The PDK used here is ASAP7 with modified .lib files: the timing, capacitance and power values were changed, while the .lef, .gds and wire RC files are unchanged. All results below are for the modified .lib, and differ from what the original PDK gives.

--- config.mk ---
export PLATFORM = asap7
export DESIGN_NAME = mp_alu_seq_flat
export DESIGN_NICKNAME = d
export VERILOG_FILES = /design/src/rtl/mp_alu_seq_if.sv /design/src/rtl/mp_alu_seq.sv /design/src/flat_wrapper.sv
export SDC_FILE = /design/constraint.sdc
export NUM_CORES = 1
export LEC_CHECK = 0
export BC_NLDM_LIB_FILES = /design/modified/asap7sc7p5t_AO_RVT_FF_nldm_211120.lib /design/modified/asap7sc7p5t_INVBUF_RVT_FF_nldm_220122.lib /design/modified/asap7sc7p5t_OA_RVT_FF_nldm_211120.lib /design/modified/asap7sc7p5t_SIMPLE_RVT_FF_nldm_211120.lib /design/modified/asap7sc7p5t_SEQ_RVT_FF_nldm_220123.lib
export BUFFER_PORTS_ARGS = -buffer_cell BUFx2_ASAP7_75t_R
export CAP_MARGIN = 40
export CORE_MARGIN = 2.5
export CORE_UTILIZATION = 55
export CORNER = BC
export DETAILED_ROUTE_END_ITERATION = 10
export HOLD_SLACK_MARGIN = 10.0
export PLACE_DENSITY = 0.92
export SLEW_MARGIN = 20
export SYNTH_ARGS = -nofsm -noshare
export SYNTH_HDL_FRONTEND = slang
export SYNTH_SLANG_ARGS = --single-unit
--- constraint.sdc ---
# times in ps, capacitances in fF
create_clock -name i_clk -period 130 [get_ports i_clk]
set_input_delay 26 -clock i_clk [delete_from_list [all_inputs] [get_ports i_clk]]
set_output_delay 26 -clock i_clk [all_outputs]
set_load 5 [all_outputs]
--- src/rtl/mp_alu_seq_if.sv ---
// Request/response bus of the multi-byte ALU sequencer.
// The master issues operations and the slave (the sequencer) reports completion.
interface mp_alu_seq_if;
    logic        start;
    logic [1:0]  op;
    logic [1:0]  nbytes;
    logic        use_cin;
    logic        cin_ext;
    logic [31:0] opa;
    logic [31:0] opb;
    logic        busy;
    logic        done;
    logic [31:0] result;
    logic        c;
    logic        z;

    modport master (
        output start, op, nbytes, use_cin, cin_ext, opa, opb,
        input  busy, done, result, c, z
    );

    modport slave (
        input  start, op, nbytes, use_cin, cin_ext, opa, opb,
        output busy, done, result, c, z
    );
endinterface

--- src/rtl/mp_alu_seq.sv ---
// Multi-byte arithmetic sequencer: walks 1..4 operand bytes through an external
// 8-bit ALU, chaining carry/borrow and accumulating the zero flag.
module mp_alu_seq (
    input  logic             i_clk,
    input  logic             i_rst_n,
    mp_alu_seq_if.slave      bus,
    output logic [3:0]       o_alu_sel,
    output logic [7:0]       o_alu_a,
    output logic [7:0]       o_alu_b,
    output logic             o_alu_cin,
    input  logic [7:0]       i_alu_result,
    input  logic             i_alu_c,
    input  logic             i_alu_z
);
    typedef enum logic [1:0] {StIdle, StExec, StFin} state_e;
    typedef enum logic [1:0] {OpAdd, OpSub, OpCmp, OpAnd} op_e;

    state_e      r_state;
    state_e      w_state_next;
    op_e         r_op;
    logic [1:0]  r_nb;
    logic        r_use_cin;
    logic [31:0] r_opa;
    logic [31:0] r_opb;
    logic [1:0]  r_idx;
    logic        r_carry;
    logic        r_zacc;
    logic [31:0] r_result;
    logic        r_c;
    logic        r_z;
    logic        w_first_plain;

    always_ff @(posedge i_clk or negedge i_rst_n) begin
        if (!i_rst_n) begin
            r_state <= StIdle;
        end else begin
            r_state <= w_state_next;
        end
    end

    // Byte 0 without an external carry uses the carry-less ALU variant.
    assign w_first_plain = (r_idx == 2'd0) && !r_use_cin;

    always_comb begin
        w_state_next = r_state;
        o_alu_sel    = 4'd15;
        o_alu_a      = 8'h00;
        o_alu_b      = 8'h00;
        o_alu_cin    = 1'b0;
        unique case (r_state)
            StIdle: begin
                if (bus.start) w_state_next = StExec;
            end
            StExec: begin
                o_alu_a   = r_opa[{r_idx, 3'b000} +: 8];
                o_alu_b   = r_opb[{r_idx, 3'b000} +: 8];
                o_alu_cin = r_carry;
                unique case (r_op)
                    OpAdd:        o_alu_sel = w_first_plain ? 4'd0 : 4'd1;
                    OpSub, OpCmp: o_alu_sel = w_first_plain ? 4'd2 : 4'd3;
                    OpAnd:        o_alu_sel = 4'd5;
                    default:      o_alu_sel = 4'd15;
                endcase
                if (r_idx == r_nb) w_state_next = StFin;
            end
            StFin: begin
                w_state_next = StIdle;
            end
            default: w_state_next = StIdle;
        endcase
    end

    always_ff @(posedge i_clk or negedge i_rst_n) begin
        if (!i_rst_n) begin
            r_op      <= OpAdd;
            r_nb      <= 2'd0;
            r_use_cin <= 1'b0;
            r_opa     <= 32'h0;
            r_opb     <= 32'h0;
            r_idx     <= 2'd0;
            r_carry   <= 1'b0;
            r_zacc    <= 1'b0;
            r_result  <= 32'h0;
            r_c       <= 1'b0;
            r_z       <= 1'b0;
        end else begin
            unique case (r_state)
                StIdle: begin
                    if (bus.start) begin
                        r_op      <= op_e'(bus.op);
                        r_nb      <= bus.nbytes;
                        r_use_cin <= bus.use_cin;
                        r_opa     <= bus.opa;
                        r_opb     <= bus.opb;
                        r_idx     <= 2'd0;
                        r_carry   <= bus.use_cin ? bus.cin_ext : 1'b0;
                        r_zacc    <= 1'b1;
                        // CMP reports flags only and leaves the last result visible.
                        if (op_e'(bus.op) != OpCmp) r_result <= 32'h0;
                    end
                end
                StExec: begin
                    if (r_op != OpCmp) r_result[{r_idx, 3'b000} +: 8] <= i_alu_result;
                    r_carry <= i_alu_c;
                    r_zacc  <= r_zacc & i_alu_z;
                    r_idx   <= r_idx + 2'd1;
                end
                StFin: begin
                    r_c <= (r_op == OpAnd) ? 1'b0 : r_carry;
                    r_z <= r_zacc;
                end
                default: ;
            endcase
        end
    end

    assign bus.busy   = (r_state != StIdle);
    assign bus.done   = (r_state == StFin);
    assign bus.result = r_result;
    assign bus.c      = r_c;
    assign bus.z      = r_z;
endmodule

--- src/flat_wrapper.sv ---
// flat-port wrapper written by rule: the top's interface ports become plain ports
module mp_alu_seq_flat 
  (i_clk, i_rst_n, o_alu_sel, o_alu_a, o_alu_b, o_alu_cin, i_alu_result, i_alu_c, i_alu_z, bus_start, bus_op, bus_nbytes, bus_use_cin, bus_cin_ext, bus_opa, bus_opb, bus_busy, bus_done, bus_result, bus_c, bus_z);
  mp_alu_seq_if bus_i ();
  input  logic i_clk;
  input  logic i_rst_n;
  output logic [3:0] o_alu_sel;
  output logic [7:0] o_alu_a;
  output logic [7:0] o_alu_b;
  output logic o_alu_cin;
  input  logic [7:0] i_alu_result;
  input  logic i_alu_c;
  input  logic i_alu_z;
  input wire logic [$bits(bus_i.start)-1:0] bus_start;
  input wire logic [$bits(bus_i.op)-1:0] bus_op;
  input wire logic [$bits(bus_i.nbytes)-1:0] bus_nbytes;
  input wire logic [$bits(bus_i.use_cin)-1:0] bus_use_cin;
  input wire logic [$bits(bus_i.cin_ext)-1:0] bus_cin_ext;
  input wire logic [$bits(bus_i.opa)-1:0] bus_opa;
  input wire logic [$bits(bus_i.opb)-1:0] bus_opb;
  output wire logic [$bits(bus_i.busy)-1:0] bus_busy;
  output wire logic [$bits(bus_i.done)-1:0] bus_done;
  output wire logic [$bits(bus_i.result)-1:0] bus_result;
  output wire logic [$bits(bus_i.c)-1:0] bus_c;
  output wire logic [$bits(bus_i.z)-1:0] bus_z;
  assign bus_i.start = bus_start;
  assign bus_i.op = bus_op;
  assign bus_i.nbytes = bus_nbytes;
  assign bus_i.use_cin = bus_use_cin;
  assign bus_i.cin_ext = bus_cin_ext;
  assign bus_i.opa = bus_opa;
  assign bus_i.opb = bus_opb;
  assign bus_busy = bus_i.busy;
  assign bus_done = bus_i.done;
  assign bus_result = bus_i.result;
  assign bus_c = bus_i.c;
  assign bus_z = bus_i.z;
  mp_alu_seq u_core (.i_clk(i_clk), .i_rst_n(i_rst_n), .bus(bus_i), .o_alu_sel(o_alu_sel), .o_alu_a(o_alu_a), .o_alu_b(o_alu_b), .o_alu_cin(o_alu_cin), .i_alu_result(i_alu_result), .i_alu_c(i_alu_c), .i_alu_z(i_alu_z));
endmodule
--- asap7_excerpts/config.mk ---
# Excerpt of asap7/config.mk
# A value set with ?= is a default, which the design's own settings replace.
export DONT_USE_CELLS          = *x1p*_ASAP7* *xp*_ASAP7*
export DONT_USE_CELLS          += SDF* ICG*
export PLACE_DENSITY ?= 0.60
export MIN_ROUTING_LAYER       ?= M2
export MIN_CLK_ROUTING_LAYER   ?= M4
export MAX_ROUTING_LAYER       ?= M7
--- asap7_excerpts/tech.lef ---
# Excerpt of asap7/lef/asap7_tech_1x_201209.lef
LAYER M1
  TYPE ROUTING ;
  DIRECTION VERTICAL ;
  PITCH 0.036 ;
  WIDTH 0.018 ;
END M1
LAYER M2
  TYPE ROUTING ;
  DIRECTION HORIZONTAL ;
  WIDTH 0.018 ;
  PITCH 0.045 0.036 ;
END M2
LAYER M3
  TYPE ROUTING ;
  DIRECTION VERTICAL ;
  PITCH 0.036 ;
  WIDTH 0.018 ;
END M3
LAYER M4
  TYPE ROUTING ;
  DIRECTION HORIZONTAL ;
  PITCH 0.048 ;
  WIDTH 0.024 ;
END M4
LAYER M5
  TYPE ROUTING ;
  DIRECTION VERTICAL ;
  PITCH 0.048 ;
  WIDTH 0.024 ;
END M5
LAYER M6
  TYPE ROUTING ;
  DIRECTION HORIZONTAL ;
  PITCH 0.064 ;
  WIDTH 0.032 ;
END M6
LAYER M7
  TYPE ROUTING ;
  DIRECTION VERTICAL ;
  PITCH 0.064 ;
  WIDTH 0.032 ;
  TYPE ROUTING ;
  DIRECTION VERTICAL ;
END M7
# Excerpt of asap7/lef/asap7sc7p5t_28_R_1x_220121a.lef
SITE asap7sc7p5t
  CLASS CORE ;
  SIZE 0.054 BY 0.270 ;
END asap7sc7p5t
--- asap7_excerpts/setRC.tcl ---
# Excerpt of asap7/setRC.tcl
# Resistance in kohm and capacitance in fF, per um of wire. Final timing uses extracted values instead.
set_layer_rc -layer M2 -resistance 4.62311E-02 -capacitance 1.84542E-01
set_layer_rc -layer M3 -resistance 3.63251E-02 -capacitance 1.53955E-01
set_layer_rc -layer M4 -resistance 2.03083E-02 -capacitance 1.89434E-01
set_layer_rc -layer M5 -resistance 1.93005E-02 -capacitance 1.71593E-01
set_layer_rc -layer M6 -resistance 1.18619E-02 -capacitance 1.76146E-01
set_layer_rc -layer M7 -resistance 1.25311E-02 -capacitance 1.47030E-01
set_wire_rc -signal -resistance 3.23151E-02 -capacitance 1.73323E-01
set_wire_rc -clock -resistance 5.13971E-02 -capacitance 1.44549E-01
--- asap7_excerpts/modified/cells.lib ---
/* modified .lib: these are not the original PDK's values */
/* An excerpt, not the whole library; the values are the modified ones that the flow read. It holds,
   for a selection of cell families, the type with the most instances after synthesis of run 1. It
   also covers part of the worst setup path after synthesis of run 1. Delay tables are given for
   some arcs of that path, cut to the rows and columns near its slews and loads. The other tables
   are samples, cut to their first index points. All files have the units and conditions of the
   first. Other cells, attributes and tables are omitted. */
/* /design/modified/asap7sc7p5t_AO_RVT_FF_nldm_211120.lib (modified) */
library (asap7sc7p5t_AO_RVT_FF_nldm_211120) {
  delay_model : table_lookup;
  capacitive_load_unit (1,ff);
  leakage_power_unit : "1pW";
  time_unit : "1ps";
  voltage_unit : "1V";
  input_threshold_pct_fall : 50;
  input_threshold_pct_rise : 50;
  nom_voltage : 0.77;
  output_threshold_pct_fall : 50;
  output_threshold_pct_rise : 50;
  slew_lower_threshold_pct_fall : 10;
  slew_lower_threshold_pct_rise : 10;
  slew_upper_threshold_pct_fall : 90;
  slew_upper_threshold_pct_rise : 90;
  lu_table_template (delay_template_7x7_x1) {
    variable_1 : input_net_transition;
    variable_2 : total_output_net_capacitance;
  }
  power_lut_template (power_template_7x7_x1) {
    variable_1 : input_transition_time;
    variable_2 : total_output_net_capacitance;
  }
  cell (AO21x1_ASAP7_75t_R) {
    area : 0.08748;
    leakage_power () {
      value : 57.4106;
    }
    pin (Y) {
      direction : output;
      function : "(A1 * A2) + (B)";
      timing () {
        related_pin : "A1";
        timing_sense : positive_unate;
        timing_type : combinational;
        cell_rise (delay_template_7x7_x1) {
          index_1 ("5, 10, 20");
          index_2 ("0.72, 1.44, 2.88");
          values ( \
            "6.64497, 7.87082, 10.0665", \
            "7.11812, 8.34597, 10.5387", \
            "7.9015, 9.15181, 11.3679" \
          );
        }
      }
      internal_power () {
        related_pin : "B";
        when : "(!A1 * !A2)";
        rise_power (power_template_7x7_x1) {
          index_1 ("5, 10, 20");
          index_2 ("0.72, 1.44");
          values ( \
            "0.149476, 0.156508", \
            "0.142298, 0.148085", \
            "0.138096, 0.143341" \
          );
        }
      }
    }
    pin (A1) {
      direction : input;
      capacitance : 0.657208;
    }
    pin (A2) {
      direction : input;
      capacitance : 0.672223;
    }
    pin (B) {
      direction : input;
      capacitance : 0.672531;
    }
  }
}
/* /design/modified/asap7sc7p5t_INVBUF_RVT_FF_nldm_220122.lib (modified) */
library (asap7sc7p5t_INVBUF_RVT_FF_nldm_211120) {
  lu_table_template (delay_template_7x7_x1) {
    variable_1 : input_net_transition;
    variable_2 : total_output_net_capacitance;
  }
  cell (BUFx3_ASAP7_75t_R) {
    area : 0.08748;
    leakage_power () {
      value : 101.763;
    }
    pin (Y) {
      direction : output;
      function : "A";
      timing () {
        related_pin : "A";
        timing_sense : positive_unate;
        timing_type : combinational;
        cell_fall (delay_template_7x7_x1) {
          index_1 ("5, 10");
          index_2 ("5.76, 11.52");
          values ( \
            "11.7165, 15.1229", \
            "12.8584, 16.2661" \
          );
        }
      }
    }
    pin (A) {
      direction : input;
      capacitance : 0.658837;
    }
  }
  cell (INVx1_ASAP7_75t_R) {
    area : 0.04374;
    leakage_power () {
      value : 27.7238;
    }
    pin (Y) {
      direction : output;
      function : "!A";
      timing () {
        related_pin : "A";
        timing_sense : negative_unate;
        timing_type : combinational;
        cell_fall (delay_template_7x7_x1) {
          index_1 ("20, 40, 80");
          index_2 ("2.88, 5.76");
          values ( \
            "11.4871, 16.9994", \
            "14.9554, 21.7999", \
            "19.2168, 28.5015" \
          );
        }
      }
    }
    pin (A) {
      direction : input;
      capacitance : 0.50595;
    }
  }
}
/* /design/modified/asap7sc7p5t_OA_RVT_FF_nldm_211120.lib (modified) */
library (asap7sc7p5t_OA_RVT_FF_nldm_211120) {
  lu_table_template (delay_template_7x7_x1) {
    variable_1 : input_net_transition;
    variable_2 : total_output_net_capacitance;
  }
  cell (OA211x2_ASAP7_75t_R) {
    area : 0.11664;
    leakage_power () {
      value : 94.4882;
    }
    pin (Y) {
      direction : output;
      function : "(A1 * B * C) + (A2 * B * C)";
      timing () {
        related_pin : "A1";
        timing_sense : positive_unate;
        timing_type : combinational;
        cell_rise (delay_template_7x7_x1) {
          index_1 ("5, 10, 20");
          index_2 ("1.44, 2.88, 5.76");
          values ( \
            "10.0667, 11.5666, 14.044", \
            "10.8049, 12.2551, 14.7443", \
            "12.2263, 13.7117, 16.1916" \
          );
        }
      }
    }
    pin (A1) {
      direction : input;
      capacitance : 0.514108;
    }
    pin (A2) {
      direction : input;
      capacitance : 0.541898;
    }
    pin (B) {
      direction : input;
      capacitance : 0.415166;
    }
    pin (C) {
      direction : input;
      capacitance : 0.424898;
    }
  }
}
/* /design/modified/asap7sc7p5t_SIMPLE_RVT_FF_nldm_211120.lib (modified) */
library (asap7sc7p5t_SIMPLE_RVT_FF_nldm_250407) {
  lu_table_template (delay_template_7x7) {
    variable_1 : input_net_transition;
    variable_2 : total_output_net_capacitance;
  }
  power_lut_template (power_template_7x7) {
    variable_1 : input_transition_time;
    variable_2 : total_output_net_capacitance;
  }
  cell (AND2x2_ASAP7_75t_R) {
    area : 0.08748;
    pin (Y) {
      direction : output;
      function : "(A * B)";
      timing () {
        related_pin : "A";
        timing_sense : positive_unate;
        timing_type : combinational;
        cell_fall (delay_template_7x7) {
          index_1 ("10, 20, 40, 80");
          index_2 ("1.44, 2.88");
          values ( \
            "10.2237, 11.6226", \
            "12.2857, 13.6853", \
            "15.5506, 17.0119", \
            "20.1748, 21.7581" \
          );
        }
      }
    }
    pin (A) {
      direction : input;
      capacitance : 0.537251;
    }
    pin (B) {
      direction : input;
      capacitance : 0.54816;
    }
  }
  cell (AND3x1_ASAP7_75t_R) {
    area : 0.08748;
    cell_leakage_power : 61.903;
    leakage_power () {
      value : 61.903;
    }
    pin (Y) {
      direction : output;
      function : "(A * B * C)";
    }
    pin (A) {
      direction : input;
      capacitance : 0.620656;
    }
    pin (B) {
      direction : input;
      capacitance : 0.581825;
    }
    pin (C) {
      direction : input;
      capacitance : 0.613146;
    }
  }
  cell (NAND2x1_ASAP7_75t_R) {
    area : 0.08748;
    cell_leakage_power : 37.9719;
    leakage_power () {
      value : 37.9719;
    }
    pin (Y) {
      direction : output;
      function : "(!A) + (!B)";
      timing () {
        related_pin : "A";
        timing_sense : negative_unate;
        timing_type : combinational;
        cell_rise (delay_template_7x7) {
          index_1 ("10, 20");
          index_2 ("2.88, 5.76, 11.52");
          values ( \
            "13.6409, 20.4707, 34.0026", \
            "16.7, 23.5422, 37.111" \
          );
        }
      }
    }
    pin (A) {
      direction : input;
      capacitance : 0.981872;
    }
    pin (B) {
      direction : input;
      capacitance : 0.9833;
    }
  }
  cell (NOR2x1_ASAP7_75t_R) {
    area : 0.08748;
    cell_leakage_power : 33.9459;
    leakage_power () {
      value : 33.9459;
    }
    pin (Y) {
      direction : output;
      function : "(!A * !B)";
      timing () {
        related_pin : "A";
        timing_sense : negative_unate;
        timing_type : combinational;
        cell_rise (delay_template_7x7) {
          index_1 ("5, 10");
          index_2 ("0.72, 1.44");
          values ( \
            "4.94239, 6.31843", \
            "5.83015, 7.25011" \
          );
        }
      }
      internal_power () {
        related_pin : "B";
        rise_power (power_template_7x7) {
          index_1 ("5, 10");
          index_2 ("0.72, 1.44, 2.88");
          values ( \
            "0.553638, 0.566433, 0.576723", \
            "0.539413, 0.550023, 0.564006" \
          );
        }
      }
    }
    pin (A) {
      direction : input;
      capacitance : 0.980496;
    }
    pin (B) {
      direction : input;
      capacitance : 0.993771;
    }
  }
  cell (OR2x2_ASAP7_75t_R) {
    area : 0.08748;
    cell_leakage_power : 68.3514;
    leakage_power () {
      value : 68.3514;
    }
    pin (Y) {
      direction : output;
      function : "(A) + (B)";
      timing () {
        related_pin : "A";
        timing_sense : positive_unate;
        timing_type : combinational;
        cell_rise (delay_template_7x7) {
          index_1 ("5, 10, 20");
          index_2 ("1.44, 2.88, 5.76");
          values ( \
            "10.9984, 12.812, 16.0091", \
            "12.2002, 14.0091, 17.2121", \
            "14.4651, 16.274, 19.4685" \
          );
        }
      }
    }
    pin (A) {
      direction : input;
      capacitance : 0.442072;
    }
    pin (B) {
      direction : input;
      capacitance : 0.440472;
    }
  }
  cell (TIEHIx1_ASAP7_75t_R) {
    area : 0.04374;
    cell_leakage_power : 0.752416;
    leakage_power () {
      value : 0.752416;
    }
    pin (H) {
      direction : output;
      function : "1";
    }
  }
  cell (XNOR2x2_ASAP7_75t_R) {
    area : 0.16038;
    cell_leakage_power : 146.647;
    leakage_power () {
      value : 146.647;
    }
    pin (Y) {
      direction : output;
      function : "(A * B) + (!A * !B)";
      timing () {
        related_pin : "A";
        timing_sense : non_unate;
        timing_type : combinational;
        cell_rise (delay_template_7x7) {
          index_1 ("5, 10, 20");
          index_2 ("1.44, 2.88");
          values ( \
            "11.8191, 13.1115", \
            "12.4777, 13.7732", \
            "13.6304, 14.9242" \
          );
        }
      }
    }
    pin (A) {
      direction : input;
      capacitance : 1.0606;
    }
    pin (B) {
      direction : input;
      capacitance : 0.994053;
    }
  }
}
/* /design/modified/asap7sc7p5t_SEQ_RVT_FF_nldm_220123.lib (modified) */
library (asap7sc7p5t_SEQ_RVT_FF_nldm_220123) {
  lu_table_template (delay_template_7x7) {
    variable_1 : input_net_transition;
    variable_2 : total_output_net_capacitance;
  }
  power_lut_template (passive_power_template_7x1) {
    variable_1 : input_transition_time;
  }
  cell (DFFASRHQNx1_ASAP7_75t_R) {
    area : 0.37908;
    leakage_power () {
      value : 184.951;
    }
    pin (QN) {
      direction : output;
      function : "IQN";
      timing () {
        related_pin : "CLK";
        timing_sense : non_unate;
        timing_type : rising_edge;
        cell_rise (delay_template_7x7) {
          index_1 ("5, 10");
          index_2 ("1.44, 2.88, 5.76");
          values ( \
            "35.6187, 40.7488, 49.2654", \
            "36.9609, 42.0934, 50.6083" \
          );
        }
      }
    }
    pin (CLK) {
      direction : input;
      capacitance : 0.427679;
      internal_power () {
        when : "(!D * !RESETN * !SETN * !QN)";
        rise_power (passive_power_template_7x1) {
          index_1 ("5, 10");
          values ( \
            "0.391365, 0.385702" \
          );
        }
      }
    }
    pin (D) {
      direction : input;
      capacitance : 0.529915;
    }
    pin (RESETN) {
      direction : input;
      capacitance : 0.682473;
    }
    pin (SETN) {
      direction : input;
      capacitance : 0.989791;
    }
    ff (IQN,IQNN) {
      clear : "!SETN";
      clocked_on : "CLK";
      next_state : "!D";
      preset : "!RESETN";
    }
  }
}
The following results are with the modified .lib, not the original.
Yosys cells after proc, flatten, opt, wreduce, memory -nomap -nowiden

Index checks and enable logic that the tools add are counted.

Equality and inequality tests: 12
$add $sub $neg: 2
Reductions and logical operators: 12
Multiplexer cells: 23
Bitwise operators: 1
Shifts and indexed selects: 4

Operator list:

| cell                   | number |
|---|---|
| $mux 32                | 3 |
| $pmux 32 s2            | 1 |
| $shiftx 32x6->8        | 2 |
| $bwmux 32              | 1 |
| $shift 8x7->32 const A | 1 |
| $shiftx 8x7->32        | 1 |
| $mux 8                 | 2 |
| $pmux 4 s3             | 1 |
| $pmux 2 s2             | 2 |
| $mux 1                 | 7 |
| $neg 5->7              | 1 |
| $eq 2x2->1 const B     | 3 |
| $logic_not 2->1        | 3 |
| $mux 2                 | 3 |
| $ne 2x1->1 const B     | 3 |
| $ne 2x2->1 const B     | 3 |
| $reduce_and 2->1       | 3 |
| $eq 2x1->1 const B     | 2 |
| $mux 4                 | 1 |
| $pmux 1 s2             | 2 |
| $reduce_and 4->1       | 1 |
| $reduce_bool 2->1      | 2 |
| $add 2x1->2 const B    | 1 |
| $eq 2x2->1             | 1 |
| 4 further kinds        | 4 |

Bits of input ports: 83
Register bits after elaboration: 109
Word-level logic and storage cells: 66

Logic depth before layout (Yosys ltp)

Gate-level depths: netlist of run 1.

Depth in word-level cells: 5
Gate-level depth with buffers: 7
Gate-level depth less buffers: 4

Worst setup path before layout of run 1

Ideal clock, no wire load.

Path kind: register -> output
Start point: register u_core.r_state[0]
End point: output port o_alu_sel[2]
Path slack: 0.7 ps
Cell stages (with the launch flop): 5
Arrival: 103.3 ps
Cell sequence: DFFASRHQNx1 INVx1 AND2x2 BUFx3 NAND2x1

Cells in the longest elaborated chain, start to end: 2

Ends and longest elaborated chain:

| element                | RTL line          | text |
|---|---|---|
| from (decl)            | mp_alu_seq.sv:18  | `state_e r_state;` |
| from (signal assigned) | mp_alu_seq.sv:35  | `r_state <= StIdle;` |
| from (signal assigned) | mp_alu_seq.sv:37  | `r_state <= w_state_next;` |
| $eq 2x1->1             | mp_alu_seq.sv:50  | `unique case (r_state)` |
| $mux 4                 | mp_alu_seq.sv:50  |  |
| to (decl)              | flat_wrapper.sv:7 | `output logic [3:0] o_alu_sel;` |

Every way passes these cells.

Worst setup path in the final report of run 1

Start point: register u_core.r_idx[0]
End point: output port o_alu_b[5]

Cells in the longest elaborated chain, start to end: 2

Ends and longest elaborated chain:

| element                | RTL line          | text |
|---|---|---|
| from (decl)            | mp_alu_seq.sv:25  | `logic [1:0] r_idx;` |
| from (signal assigned) | mp_alu_seq.sv:106 | `r_idx <= r_idx + 2'd1;` |
| $shiftx 32x6->8        | mp_alu_seq.sv:56  | `o_alu_b = r_opb[{r_idx, 3'b000} +: 8];` |
| $mux 8                 | mp_alu_seq.sv:50  |  |
| to (decl)              | flat_wrapper.sv:9 | `output logic [7:0] o_alu_b;` |

Every way passes these cells.

Cells and area after synthesis of run 1, for the excerpt's cell types

Instances and area:

| library cell                  | number | total area (µm²) |
|---|---|---|
| DFFASRHQNx1                   | 109    | 41.320 |
| INVx1                         | 76     | 3.324 |
| AO21x1                        | 74     | 6.474 |
| NOR2x1                        | 74     | 6.474 |
| NAND2x1                       | 39     | 3.412 |
| OA211x2                       | 32     | 3.732 |
| BUFx3                         | 13     | 1.137 |
| AND3x1                        | 3      | 0.262 |
| OR2x2                         | 3      | 0.262 |
| XNOR2x2                       | 2      | 0.321 |
| AND2x2                        | 2      | 0.175 |
| TIEHIx1                       | 1      | 0.044 |
| types not in the excerpt (13) | 81     | 9.856 |
| all cells                     | 509    | 76.793 |

Worst setup path after synthesis of run 1, arc by arc

Ideal clock, no wire load.

Path kind: register -> output
Clock arrival at the launching flip-flop: 0.0 ps

Arcs:

| library cell | pins    | edges      | input transition (ps) | fanout | output load (fF) | arc delay (ps) | output arrival (ps) |
|---|---|---|---|---|---|---|---|
| DFFASRHQNx1  | CLK->QN | rise->rise | 0.0                   | 6      | 4.21             | 43.3           | 43.3 |
| INVx1        | A->Y    | rise->fall | 30.8                  | 6      | 4.00             | 15.8           | 59.1 |
| AND2x2       | A->Y    | fall->fall | 20.6                  | 3      | 1.69             | 12.6           | 71.8 |
| BUFx3        | A->Y    | fall->fall | 5.0                   | 10     | 7.32             | 12.6           | 84.4 |
| NAND2x1      | A->Y    | fall->rise | 10.8                  | 1      | 5.00             | 18.9           | 103.3 |

Arrival: 103.3 ps
Data required time: 104.0 ps
Path slack: 0.7 ps

The following results are with the modified .lib, not the original.
==> results.sh, run 1 <==
export IMPL_timing_critical_path_cells="BUFx6f, BUFx12f, NAND2x1, OA211x2, OA21x2, BUFx6f"
export IMPL_initial_core_utilization=0.562
export IMPL_ioPinCount=140
export IMPL_clock_skew_final_ps=2.39
export IMPL_worst_pin_slew_ps=74.7
export IMPL_synth_cells=509
export IMPL_fp_dieArea_um2=283
export IMPL_numCtsBuffers=9
export IMPL_root_buffer="BUFx4"
export IMPL_async_flop_share=1.00
export IMPL_numClockSinks=109
export IMPL_post_route_cells_drive_above_1_share=0.480
export IMPL_postSynthRegisterBits=109
export IMPL_status="complete, but fails checks"
export IMPL_hold_path_class="in2reg"
export IMPL_chipWidth_um=16.8
export IMPL_portBuffers=139
export IMPL_timing_final_setup_violations=75
export IMPL_regToRegStartpoint="u_core.r_state[0]$_DFFE_PN0P_"
export IMPL_synth_simple_gate_area_frac=0.142
export IMPL_post_synthesis_compound_gate_area_fraction=0.229
export IMPL_synth_adder_area_share=0
export IMPL_wl_m4_um=364
export IMPL_final_min_clock_period_ps=169
export IMPL_timing_critical_path_slowest_stage_cell="DFFASRHQNx1"
export IMPL_first_global_vias=6525
export IMPL_fp_dieH_um=16.8
export IMPL_synth_commonest_cells="109 x DFFASRHQNx1, 76 x INVx1, 74 x AO21x1, 74 x NOR2x1, 39 x NAND2x1"
export IMPL_timing_final_max_slew_violations=0
export IMPL_crit_path_end_kind="output port"
export IMPL_antenna_viol_nets_final=0
export IMPL_post_drt_via_cell_ratio=6.83
export IMPL_antenna_diode_count=0
export IMPL_finalWeightedCongestion=0.553
export IMPL_filler_cells_inserted=481
export IMPL_synth_avg_cell_area_um2=0.151
export IMPL_final_period_utilization=1.30
export IMPL_detail_route_wirelength_um=2620
export IMPL_rsz0062_at_grt="true"
export IMPL_post_synth_top_count_cell="DFFASRHQNx1"
export IMPL_syn_area_um2=76.8
export IMPL_synth_warning_count=1
export IMPL_first_iter_violations=285
export IMPL_post_synthesis_share_of_cell_area_spent_on_xor_and_xnor_gates=0.00418
export IMPL_yosysUniqueCellTypes=25
export IMPL_detailroute_via_count=7278
export IMPL_global_route_wire_length_before_repair_um=3620
export IMPL_worst_skew_pair_late_latency_ps=35
export IMPL_detail_route_wirelength_m2_um=700
export IMPL_fraction_of_the_yosys_area_taken_by_sequential_cells=0.538
export IMPL_arrival_ps=143
export IMPL_timing_fmax_ghz=5.93
export IMPL_net_total_in_the_final_layout=1057
export IMPL_cts_reportedPaths_clkPinSlew_ps=17
export IMPL_grt_ovfl_total=0
export IMPL_cell_types_occupying_the_most_area_after_synthesis="DFFASRHQNx1 54%, AO21x1 8.4%, NOR2x1 8.4%"
export IMPL_failed_checks="negative setup slack"
export IMPL_hpwl_um=1480
export IMPL_pre_cts_ws_ps=-0.00140
export IMPL_layout_area_overhead_vs_synth_pct=49.5
export IMPL_first_pass_iteration_count_of_the_detailed_router=4
export IMPL_static_leakage_nw=45.4
export IMPL_timing_hold_violations_final=0
export IMPL_clock_path_buffers=2
export IMPL_m3WireLength_um=1400
export IMPL_netlist_top_cell_by_area="DFFASRHQNx1"
export IMPL_maxCapViolCount=0
export IMPL_vdd_drop_max_v=0.0322
export IMPL_floorplan_core_area_um2=137
export IMPL_cts_max_level=3
export IMPL_drc=0
export IMPL_critical_path_max_fanout=8
export IMPL_placement_rows=43
export IMPL_holdWs_ps=10.6
export IMPL_top_flip_flop_cell_by_instance_count_after_synthesis="DFFASRHQNx1"
export IMPL_worstPathRequired_ps=104
export IMPL_total_track_usage=0.101
export IMPL_avgRoutedWirePerCell_um=2.46
export IMPL_min_delay_start="bus_opb[19]"
export IMPL_timing_final_ws_setup_ps=-38.6
export IMPL_grt_start_max_net_pins=44
export IMPL_worst_setup_path_type="reg2out"
export IMPL_cts_tree="done"
export IMPL_p_per_area_nw_per_um2=79800
export IMPL_synth_top_area_frac=0.538
export IMPL_critical_path_max_stage_delay_ps=41
export IMPL_slew_limit_headroom=0.767
export IMPL_crit_top_cell="BUFx6f"
export IMPL_critPathLaunch="u_core.r_idx[0]$_DFFE_PN0P_"
export IMPL_synth_comb_area_leader="compound AO/OA/AOI/OAI gates"
export IMPL_critPathLaunchType="flop"
-- registers in the layout (all words and copies together), names as in the netlist --
register,flops
u_core.r_opb,32
u_core.r_opa,32
u_core.bus.z,1
u_core.bus.result,32
u_core.bus.c,1
u_core.r_idx,2
u_core.r_zacc,1
u_core.r_use_cin,1
u_core.r_op,2
u_core.r_state,2
u_core.r_nb,2
u_core.r_carry,1
-- what timing repair did --
action,4_1_cts,5_1_grt
resized for setup,77,19
setup buffers,9,2
setup endpoints to repair,23,23
cloned,5,1
hold endpoints to repair,208,24
pin swaps,4,0
hold buffers,164,24
-- final timing paths --
| path | depth (start not counted) | to | slack, ps |
|---|---|---|---|
| setup reg to reg | 7 | u_core.r_opb[26]$_DFFE_PN0P_ | -7 |
| hold reg to reg | 1 | u_core.bus.c$_DFFE_PN0P_ | 30 |
| max in group asynchronous | 4 | u_core.r_opa[4]$_DFFE_PN0P_ | 88 |
| setup / recovery | 6 | o_alu_b[5] | -39 |
| min in group asynchronous | 4 | u_core.r_zacc$_DFFE_PN0P_ | 12 |
| hold / removal | 4 | u_core.r_opb[19]$_DFFE_PN0P_ | 11 |
-- critical path: cells and delay by family (launching register included) --
kind,cells,cell delay [ps]
buffers and inverters,3,33
AOI/OAI and AO/OA,2,22
and+or+nand+nor,1,6
DFF,1,41
-- final cells by class --
type | instances | area (um2) | area share
clock buffers | 11 | 1.27 | 0.0110
repair buffers | 376 | 31.1 | 0.271
flip-flops and latches | 109 | 41.3 | 0.360
tie cells | 109 | 4.77 | 0.0415
well taps | 86 | 2.51 | 0.0218
inverters | 77 | 3.48 | 0.0303
multi-input cells | 292 | 29.7 | 0.259
clock inverters | 5 | 0.671 | 0.00584
-- cells in the final DEF (no fill, tap or decap) --
master / instances
AO21x1: 74
INVx4: 4
AO211x2: 1
NAND2x1: 28
OAI21x1: 2
DFFASRHQNx1: 109
OA21x2: 21
OR2x2: 3
AND4x1: 1
AOI21x1: 1
TIEHIx1: 109
BUFx4f: 3
INVx1: 73
BUFx4: 11
AO22x1: 33
OAI22x1: 2
BUFx12f: 3
AND3x2: 1
AND3x1: 2
OA211x2: 32
INVx2: 2
NOR2x1: 74
INVx3: 1
BUFx2: 308
CKINVDCx5p33: 1
XNOR2x2: 2
AND5x2: 1
INVx5: 1
BUFx8: 2
BUFx6f: 35
AND2x4: 2
BUFx3: 25
NAND2x2: 11
OR3x1: 1
-- power by group --
part	internal (mW)	switching [mW]	total, mW	leakage, nW
clock	0.444	0.401	0.845	1.07
sequential	2.42	0.438	2.86	11.8
combinational	3.17	2.28	5.45	32.5
-- kinds of logic (layout without fill, tap and decap cells) --
kind of cell    after synthesis  count (layout)
compound gates              166             166
xor+xnor                      2               2
buf+inv                     107             469
flops                       109             109
other cells                   1             109
simple gates                124             124
-- per-stage QoR --
stage          utilization  instance area (um2)  instances  power (mW)  TNS [ps]
5_1_grt              0.840                  115       1065        9.33      -958
4_1_cts              0.820                  112       1038        8.77      -660
3_5_place_dp         0.691                 94.4        844        7.10  -0.00140
3_3_place_gp         0.691                 94.4        844        7.03         0
6_report             0.840                  115       1065        9.16      -786
2_1_floorplan            -                 81.5        617        6.04         0
-- per-layer routing --
metal / part of all wire / global-route usage
M7: 0 / 0
M2: 0.27 / 0.191
M6: 0 / 0
M5: 0.058 / 0.0425
M3: 0.54 / 0.226
M4: 0.14 / 0.0307
No activity file was read; power rests on OpenSTA's default activity.
==> run 2: changes to the inputs <==
Settings changed: SETUP_SLACK_MARGIN set to 30.0, SKIP_LAST_GASP set to 1.
The following results are with the modified .lib, not the original.
==> run 2 against run 1 <==
  * The run still ends with negative setup slack unresolved
  * Worst setup slack got worse by 2.8 ps
  * Sequential power is 5% higher
  * Sequential cell count stayed put
  * Maximum frequency shrank 1.6%
  * Die area stayed put
  * Global-route usage grew 1.9 points
  * Clock-buffer cell count unchanged
  * First-iteration DRC count shrank 13%
  * Critical path type unchanged
  * Largest cell class is now buffers
==> results.sh, run 2 (synthesis gave the netlist of run 1 again) <==
export IMPL_worstHoldPathCells=4
export IMPL_vdd_drop_max_v=0.0358
export IMPL_reg2reg_to="u_core.r_opb[12]$_DFFE_PN0P_"
export IMPL_hpwl_um=1520
export IMPL_detailroute_via_count=8440
export IMPL_critical_path_max_fanout=7
export IMPL_layout_cell_area_non_filler_um2=131
export IMPL_cts_tree="done"
export IMPL_numCtsBuffers=9
export IMPL_root_buffer="BUFx4"
export IMPL_placement_rows=43
export IMPL_static_leakage_nw=57.5
export IMPL_timing_final_max_slew_violations=0
export IMPL_m3WireLength_um=1780
export IMPL_reg2reg_depth=7
export IMPL_initial_core_utilization=0.562
export IMPL_regToRegStartpoint="u_core.r_state[0]$_DFFE_PN0P_"
export IMPL_critPathLaunchType="flop"
export IMPL_post_route_cells_drive_above_1_share=0.598
export IMPL_layout_area_overhead_vs_synth_pct=70.1
export IMPL_first_pass_iteration_count_of_the_detailed_router=5
export IMPL_grt_start_max_net_pins=32
export IMPL_timing_setup_tns_ps=-1150
export IMPL_status="complete, but fails checks"
export IMPL_maxCapViolCount=0
export IMPL_arrival_ps=145
export IMPL_mostFrequentLayoutCell="BUFx2"
export IMPL_net_total_in_the_final_layout=1131
export IMPL_dpl_cell_count=846
export IMPL_timing_reg2reg_setup_slack_ps=-10
export IMPL_pre_cts_ws_ps=2.66
export IMPL_antenna_viol_nets_final=0
export IMPL_grt_ovfl_total=0
export IMPL_min_delay_start="bus_opb[30]"
export IMPL_min_delay_worst_endpoint="u_core.r_opb[30]$_DFFE_PN0P_"
export IMPL_finish_cell_count_without_fillers=1139
export IMPL_cts_reportedPaths_clkPinSlew_ps=17
export IMPL_worst_setup_path_type="reg2out"
export IMPL_fp_dieArea_um2=283
export IMPL_slew_limit_headroom=0.858
export IMPL_first_global_vias=7063
export IMPL_layout_cells_most_common_list="284 x BUFx2, 109 x DFFASRHQNx1, 109 x TIEHIx1"
export IMPL_floorplan_core_area_um2=137
export IMPL_numClockSinks=109
export IMPL_placed_cell_area_um2=97.0
export IMPL_timing_fmax_ghz=5.83
export IMPL_drc=0
export IMPL_crit_path_end_kind="output port"
export IMPL_rsz0062_at_grt="true"
export IMPL_final_period_utilization=1.32
export IMPL_first_iter_violations=247
export IMPL_clock_skew_final_ps=2.79
export IMPL_detail_route_wirelength_m2_um=857
export IMPL_finalPower_mw=11.2
export IMPL_worst_skew_pair_late_latency_ps=35
export IMPL_ioPinCount=140
export IMPL_fp_dieH_um=16.8
export IMPL_clock_path_buffers=2
export IMPL_timing_final_setup_violations=112
export IMPL_timing_final_ws_setup_ps=-41.4
export IMPL_avgRoutedWirePerCell_um=2.99
export IMPL_final_min_clock_period_ps=171
export IMPL_detail_route_wirelength_um=3410
export IMPL_finalWeightedCongestion=0.558
export IMPL_antenna_diode_count=0
export IMPL_chipWidth_um=16.8
export IMPL_p_per_area_nw_per_um2=86000
export IMPL_timing_hold_violations_final=0
export IMPL_worstPathRequired_ps=104
export IMPL_wl_m4_um=525
export IMPL_post_drt_via_cell_ratio=7.41
export IMPL_cts_max_level=3
export IMPL_worst_pin_slew_ps=45.5
export IMPL_total_track_usage=0.120
export IMPL_hold_path_class="in2reg"
export IMPL_failed_checks="negative setup slack"
export IMPL_portBuffers=139
export IMPL_global_route_wire_length_before_repair_um=4220
run 2: critical path, stage by stage (launching register included):
cell         delay (ps)
DFFASRHQNx1          40
BUFx3                16
BUFx6f               12
NAND2x1               6
OA211x2              14
OA21x2                9
BUFx6f                9
run 2: how the worst max path moves through the flow:
stage / from / end / depth (start not counted)
floorplan: u_core.r_state[0]$_DFFE_PN0P_ / o_alu_a[4] / 4
global placement: u_core.r_idx[0]$_DFFE_PN0P_ / o_alu_b[2] / 6
detailed placement: u_core.r_idx[0]$_DFFE_PN0P_ / o_alu_b[4] / 6
CTS: u_core.r_idx[0]$_DFFE_PN0P_ / o_alu_b[7] / 6
global route: u_core.r_idx[0]$_DFFE_PN0P_ / o_alu_b[4] / 6
finish: u_core.r_idx[0]$_DFFE_PN0P_ / o_alu_b[4] / 6
run 2: report_power, final:
part           total [mW]  internal, mW  switching [mW]
sequential           3.01          2.42           0.585
clock               0.915         0.499           0.415
combinational        7.31          4.57            2.74
total                11.2          7.49            3.74
run 2: through the flow:
step                      hold slack (ps)   util
after global placement               29.5  0.710
after detailed placement             30.6  0.710
final                                9.47  0.956
after CTS                            10.0  0.911
after global routing                 7.86  0.956
after floorplan                      11.1      -
run 2: metal layers:
metal,global-route usage,share of wire,vias to the layer above
M4,0.0400,0.15,233
M5,0.0469,0.070,4
M2,0.227,0.25,4369
M6,0,0,4
M7,0,0.0023,-
M1,-,-,2634
M3,0.268,0.52,1196
run 2: repair_timing:
action,in CTS,in global routing
resized for setup,191,57
hold buffers,176,23
endpoints found under the setup margin,162,166
pin swaps,11,8
gates cloned,17,2
hold endpoints to repair,123,23
setup buffers,35,24
run 2: final cells by class:
type / count / area [um2]
multi-input combinational: 292 / 34.2
tap: 86 / 2.51
tie: 109 / 4.77
clock buffer: 11 / 1.39
sequential: 109 / 41.3
fill: 252 / 6.08
timing repair buffer: 450 / 42.2
inverter: 77 / 3.56
clock inverter: 5 / 0.627
==> run 3: changes to the inputs <==
Settings changed: ABC_AREA set to 1, CORE_UTILIZATION 55 to 31, PLACE_DENSITY 0.92 to 0.62.
The following results are with the modified .lib, not the original.
==> run 3 against run 2 <==
  * The flow still finishes with violations (negative setup slack)
  * Final area rose by 8.9%
  * Critical path depth rose by 1
  * Synthesized cell count rose by 4.1%
  * Critical endpoint is now o_alu_a[1]
  * Sequential power fell by 4%
  * Sequential share of layout area fell by 2.6 points
  * Die area rose by 60%
  * Clock power rose by 3.0%
  * Largest cell class unchanged
  * Maximum frequency rose by 1.9%
==> results.sh, run 3 <==
export IMPL_status="complete, but fails checks"
export IMPL_failed_checks="negative setup slack"
export IMPL_portBuffers=139
export IMPL_synth_avg_cell_area_um2=0.154
export IMPL_maxCapViolCount=0
export IMPL_timing_final_ws_setup_ps=-38.2
export IMPL_yosysUniqueCellTypes=27
export IMPL_timing_critical_path_slowest_stage_cell="DFFASRHQNx1"
export IMPL_synth_simple_gate_area_frac=0.149
export IMPL_ioPinCount=140
export IMPL_min_delay_worst_endpoint="u_core.r_zacc$_DFFE_PN0P_"
export IMPL_antenna_viol_nets_final=0
export IMPL_post_synthesis_share_of_cell_area_spent_on_xor_and_xnor_gates=0.00392
export IMPL_worst_setup_path_type="reg2out"
export IMPL_numClockSinks=109
export IMPL_synth_cells=530
export IMPL_initial_core_utilization=0.317
export IMPL_critical_path_max_fanout=8
export IMPL_fp_dieArea_um2=451
export IMPL_total_track_usage=0.0655
export IMPL_syn_area_um2=81.8
export IMPL_static_leakage_nw=66.8
export IMPL_placement_rows=59
export IMPL_timing_critical_path_cells="BUFx3, INVx4, NAND2x2, BUFx6f, OAI22x1, OA21x2, BUFx6f"
export IMPL_post_synthesis_compound_gate_area_fraction=0.267
export IMPL_regToRegStartpoint="u_core.r_idx[1]$_DFFE_PN0P_"
export IMPL_first_pass_iteration_count_of_the_detailed_router=4
export IMPL_vdd_drop_max_v=0.0244
export IMPL_cts_tree="done"
export IMPL_async_flop_share=1.00
export IMPL_worst_skew_pair_late_latency_ps=35
export IMPL_synth_commonest_cells="109 x DFFASRHQNx1, 75 x AO21x1, 75 x NOR2x1"
export IMPL_drc=0
export IMPL_final_min_clock_period_ps=168
export IMPL_timing_final_setup_violations=123
export IMPL_critPathLaunch="u_core.r_idx[0]$_DFFE_PN0P_"
export IMPL_synth_adder_area_share=0
export IMPL_min_delay_start="i_alu_z"
export IMPL_netlist_top_cell_by_area="DFFASRHQNx1"
export IMPL_timing_hold_violations_final=0
export IMPL_critPathLaunchType="flop"
export IMPL_timing_final_max_slew_violations=0
export IMPL_final_period_utilization=1.29
export IMPL_reg2reg_to="u_core.bus.result[16]$_DFFE_PN0P_"
export IMPL_global_route_wire_length_before_repair_um=3780
export IMPL_root_buffer="BUFx4"
export IMPL_timing_setup_tns_ps=-1409
export IMPL_cell_types_occupying_the_most_area_after_synthesis="DFFASRHQNx1 51%, OAI21x1 10%, AO21x1 8.0%"
export IMPL_grt_start_max_net_pins=73
export IMPL_postSynthRegisterBits=109
export IMPL_crit_top_cell="BUFx6f"
export IMPL_detailroute_via_count=7385
export IMPL_worstHoldPathCells=5
export IMPL_first_iter_violations=175
export IMPL_hold_path_class="in2reg"
export IMPL_avgRoutedWirePerCell_um=2.11
export IMPL_chipWidth_um=21.2
export IMPL_layout_area_overhead_vs_synth_pct=73.9
export IMPL_post_synth_top_count_cell="DFFASRHQNx1"
export IMPL_rsz0062_at_grt="true"
export IMPL_numCtsBuffers=9
export IMPL_synth_top_area_frac=0.505
export IMPL_seq_area_um2=41.3
export IMPL_first_global_vias=6783
export IMPL_net_total_in_the_final_layout=1193
export IMPL_post_route_cells_drive_above_1_share=0.591
export IMPL_antenna_diode_count=0
export IMPL_arrival_ps=142
export IMPL_crit_path_end_kind="output port"
export IMPL_fraction_of_the_yosys_area_taken_by_sequential_cells=0.505
export IMPL_floorplan_core_area_um2=258
export IMPL_clock_skew_final_ps=2.89
export IMPL_worstPathRequired_ps=104
export IMPL_top_flip_flop_cell_by_instance_count_after_synthesis="DFFASRHQNx1"
export IMPL_pre_cts_ws_ps=-1.53
export IMPL_critical_path_max_stage_delay_ps=42
export IMPL_mostFrequentLayoutCell="BUFx2"
export IMPL_worst_pin_slew_ps=134
export IMPL_reg2reg_depth=11
export IMPL_clock_path_buffers=2
export IMPL_detail_route_wirelength_um=2600
export IMPL_hpwl_um=1680
export IMPL_grt_ovfl_total=0
export IMPL_cts_max_level=3
export IMPL_p_per_area_nw_per_um2=80600
export IMPL_post_drt_via_cell_ratio=5.99
export IMPL_layout_cells_most_common_list="303 x BUFx2, 109 x DFFASRHQNx1, 109 x TIEHIx1"
export IMPL_timing_reg2reg_setup_slack_ps=-14
export IMPL_synth_comb_area_leader="compound AO/OA/AOI/OAI gates"
export IMPL_cts_reportedPaths_clkPinSlew_ps=17
export IMPL_filler_cells_inserted=1159
export IMPL_timing_fmax_ghz=5.95
export IMPL_slew_limit_headroom=0.580
export IMPL_synth_warning_count=1
export IMPL_finalWeightedCongestion=0.544
export IMPL_multi_input_comb_area_um2=38.9
export IMPL_fp_dieH_um=21.2
run 3: cell families (layout without fill, tap and decap cells):
| kind of cell | after synthesis | count (layout) |
|---|---|---|
| compound gates | 199 | 199 |
| simple gates | 136 | 136 |
| flops | 109 | 109 |
| buf+inv | 83 | 560 |
| xor+xnor | 2 | 2 |
| other cells | 1 | 109 |
run 3: stage by stage:
step	total power, mW	cell area (um2)	std cells	util	hold WS (ps)
floorplan	6.65	90.1	638	-	11.1
global placement	7.65	103	905	0.401	31.0
detailed placement	7.67	103	905	0.401	31.0
CTS	10.9	136	1178	0.528	8.55
global route	11.7	142	1233	0.551	9.97
finish	11.5	142	1233	0.551	11.7
run 3: routing by layer:
layer | vias to the layer above | track usage | wire length [um]
M1 | 2811 | - | -
M3 | 446 | 0.133 | 1280
M7 | - | 0 | 0
M6 | 0 | 0 | 0
M5 | 0 | 0.0203 | 116
M2 | 4038 | 0.136 | 914
M4 | 90 | 0.0303 | 291
run 3: worst max path at each step:
stage	to	slack (ps)	depth (start not counted)
finish	o_alu_a[1]	-38	7
global route	o_alu_a[1]	-45	7
detailed placement	o_alu_a[0]	-2	7
CTS	o_alu_a[0]	-37	7
floorplan	o_alu_sel[0]	3	6
global placement	o_alu_b[1]	-0.8	7
run 3: where the power goes:
part | switching [mW] | total (mW) | internal (mW) | leakage (nW)
clock network | 0.423 | 0.942 | 0.519 | 1.33
logic | 2.87 | 7.63 | 4.75 | 53.8
registers | 0.590 | 2.89 | 2.30 | 11.7
run 3: critical path, delay by kind of cell, from the launching register on:
kind | cells | cell delay [ps]
buf+inv | 4 | 36
compound gates | 2 | 14
flops | 1 | 42
simple gates | 1 | 8
run 3: final cells by class:
| type | count | area share |
|---|---|---|
| repair buffers | 492 | 0.338 |
| clock inverters | 6 | 0.00738 |
| multi-input cells | 337 | 0.274 |
| flip-flops and latches | 109 | 0.291 |
| repair inverters | 1 | 0.000615 |
| well taps | 118 | 0.0242 |
| inverters | 51 | 0.0231 |
| clock buffers | 10 | 0.00953 |
| tie cells | 109 | 0.0335 |
run 3: timing repair:
item / CTS / global route
endpoints found under the hold margin: 191 / 24
cloned: 12 / 5
pin swaps: 31 / 13
hold buffers: 197 / 24
endpoints found under the setup margin: 165 / 166
resized for setup: 314 / 35
setup buffers: 48 / 26
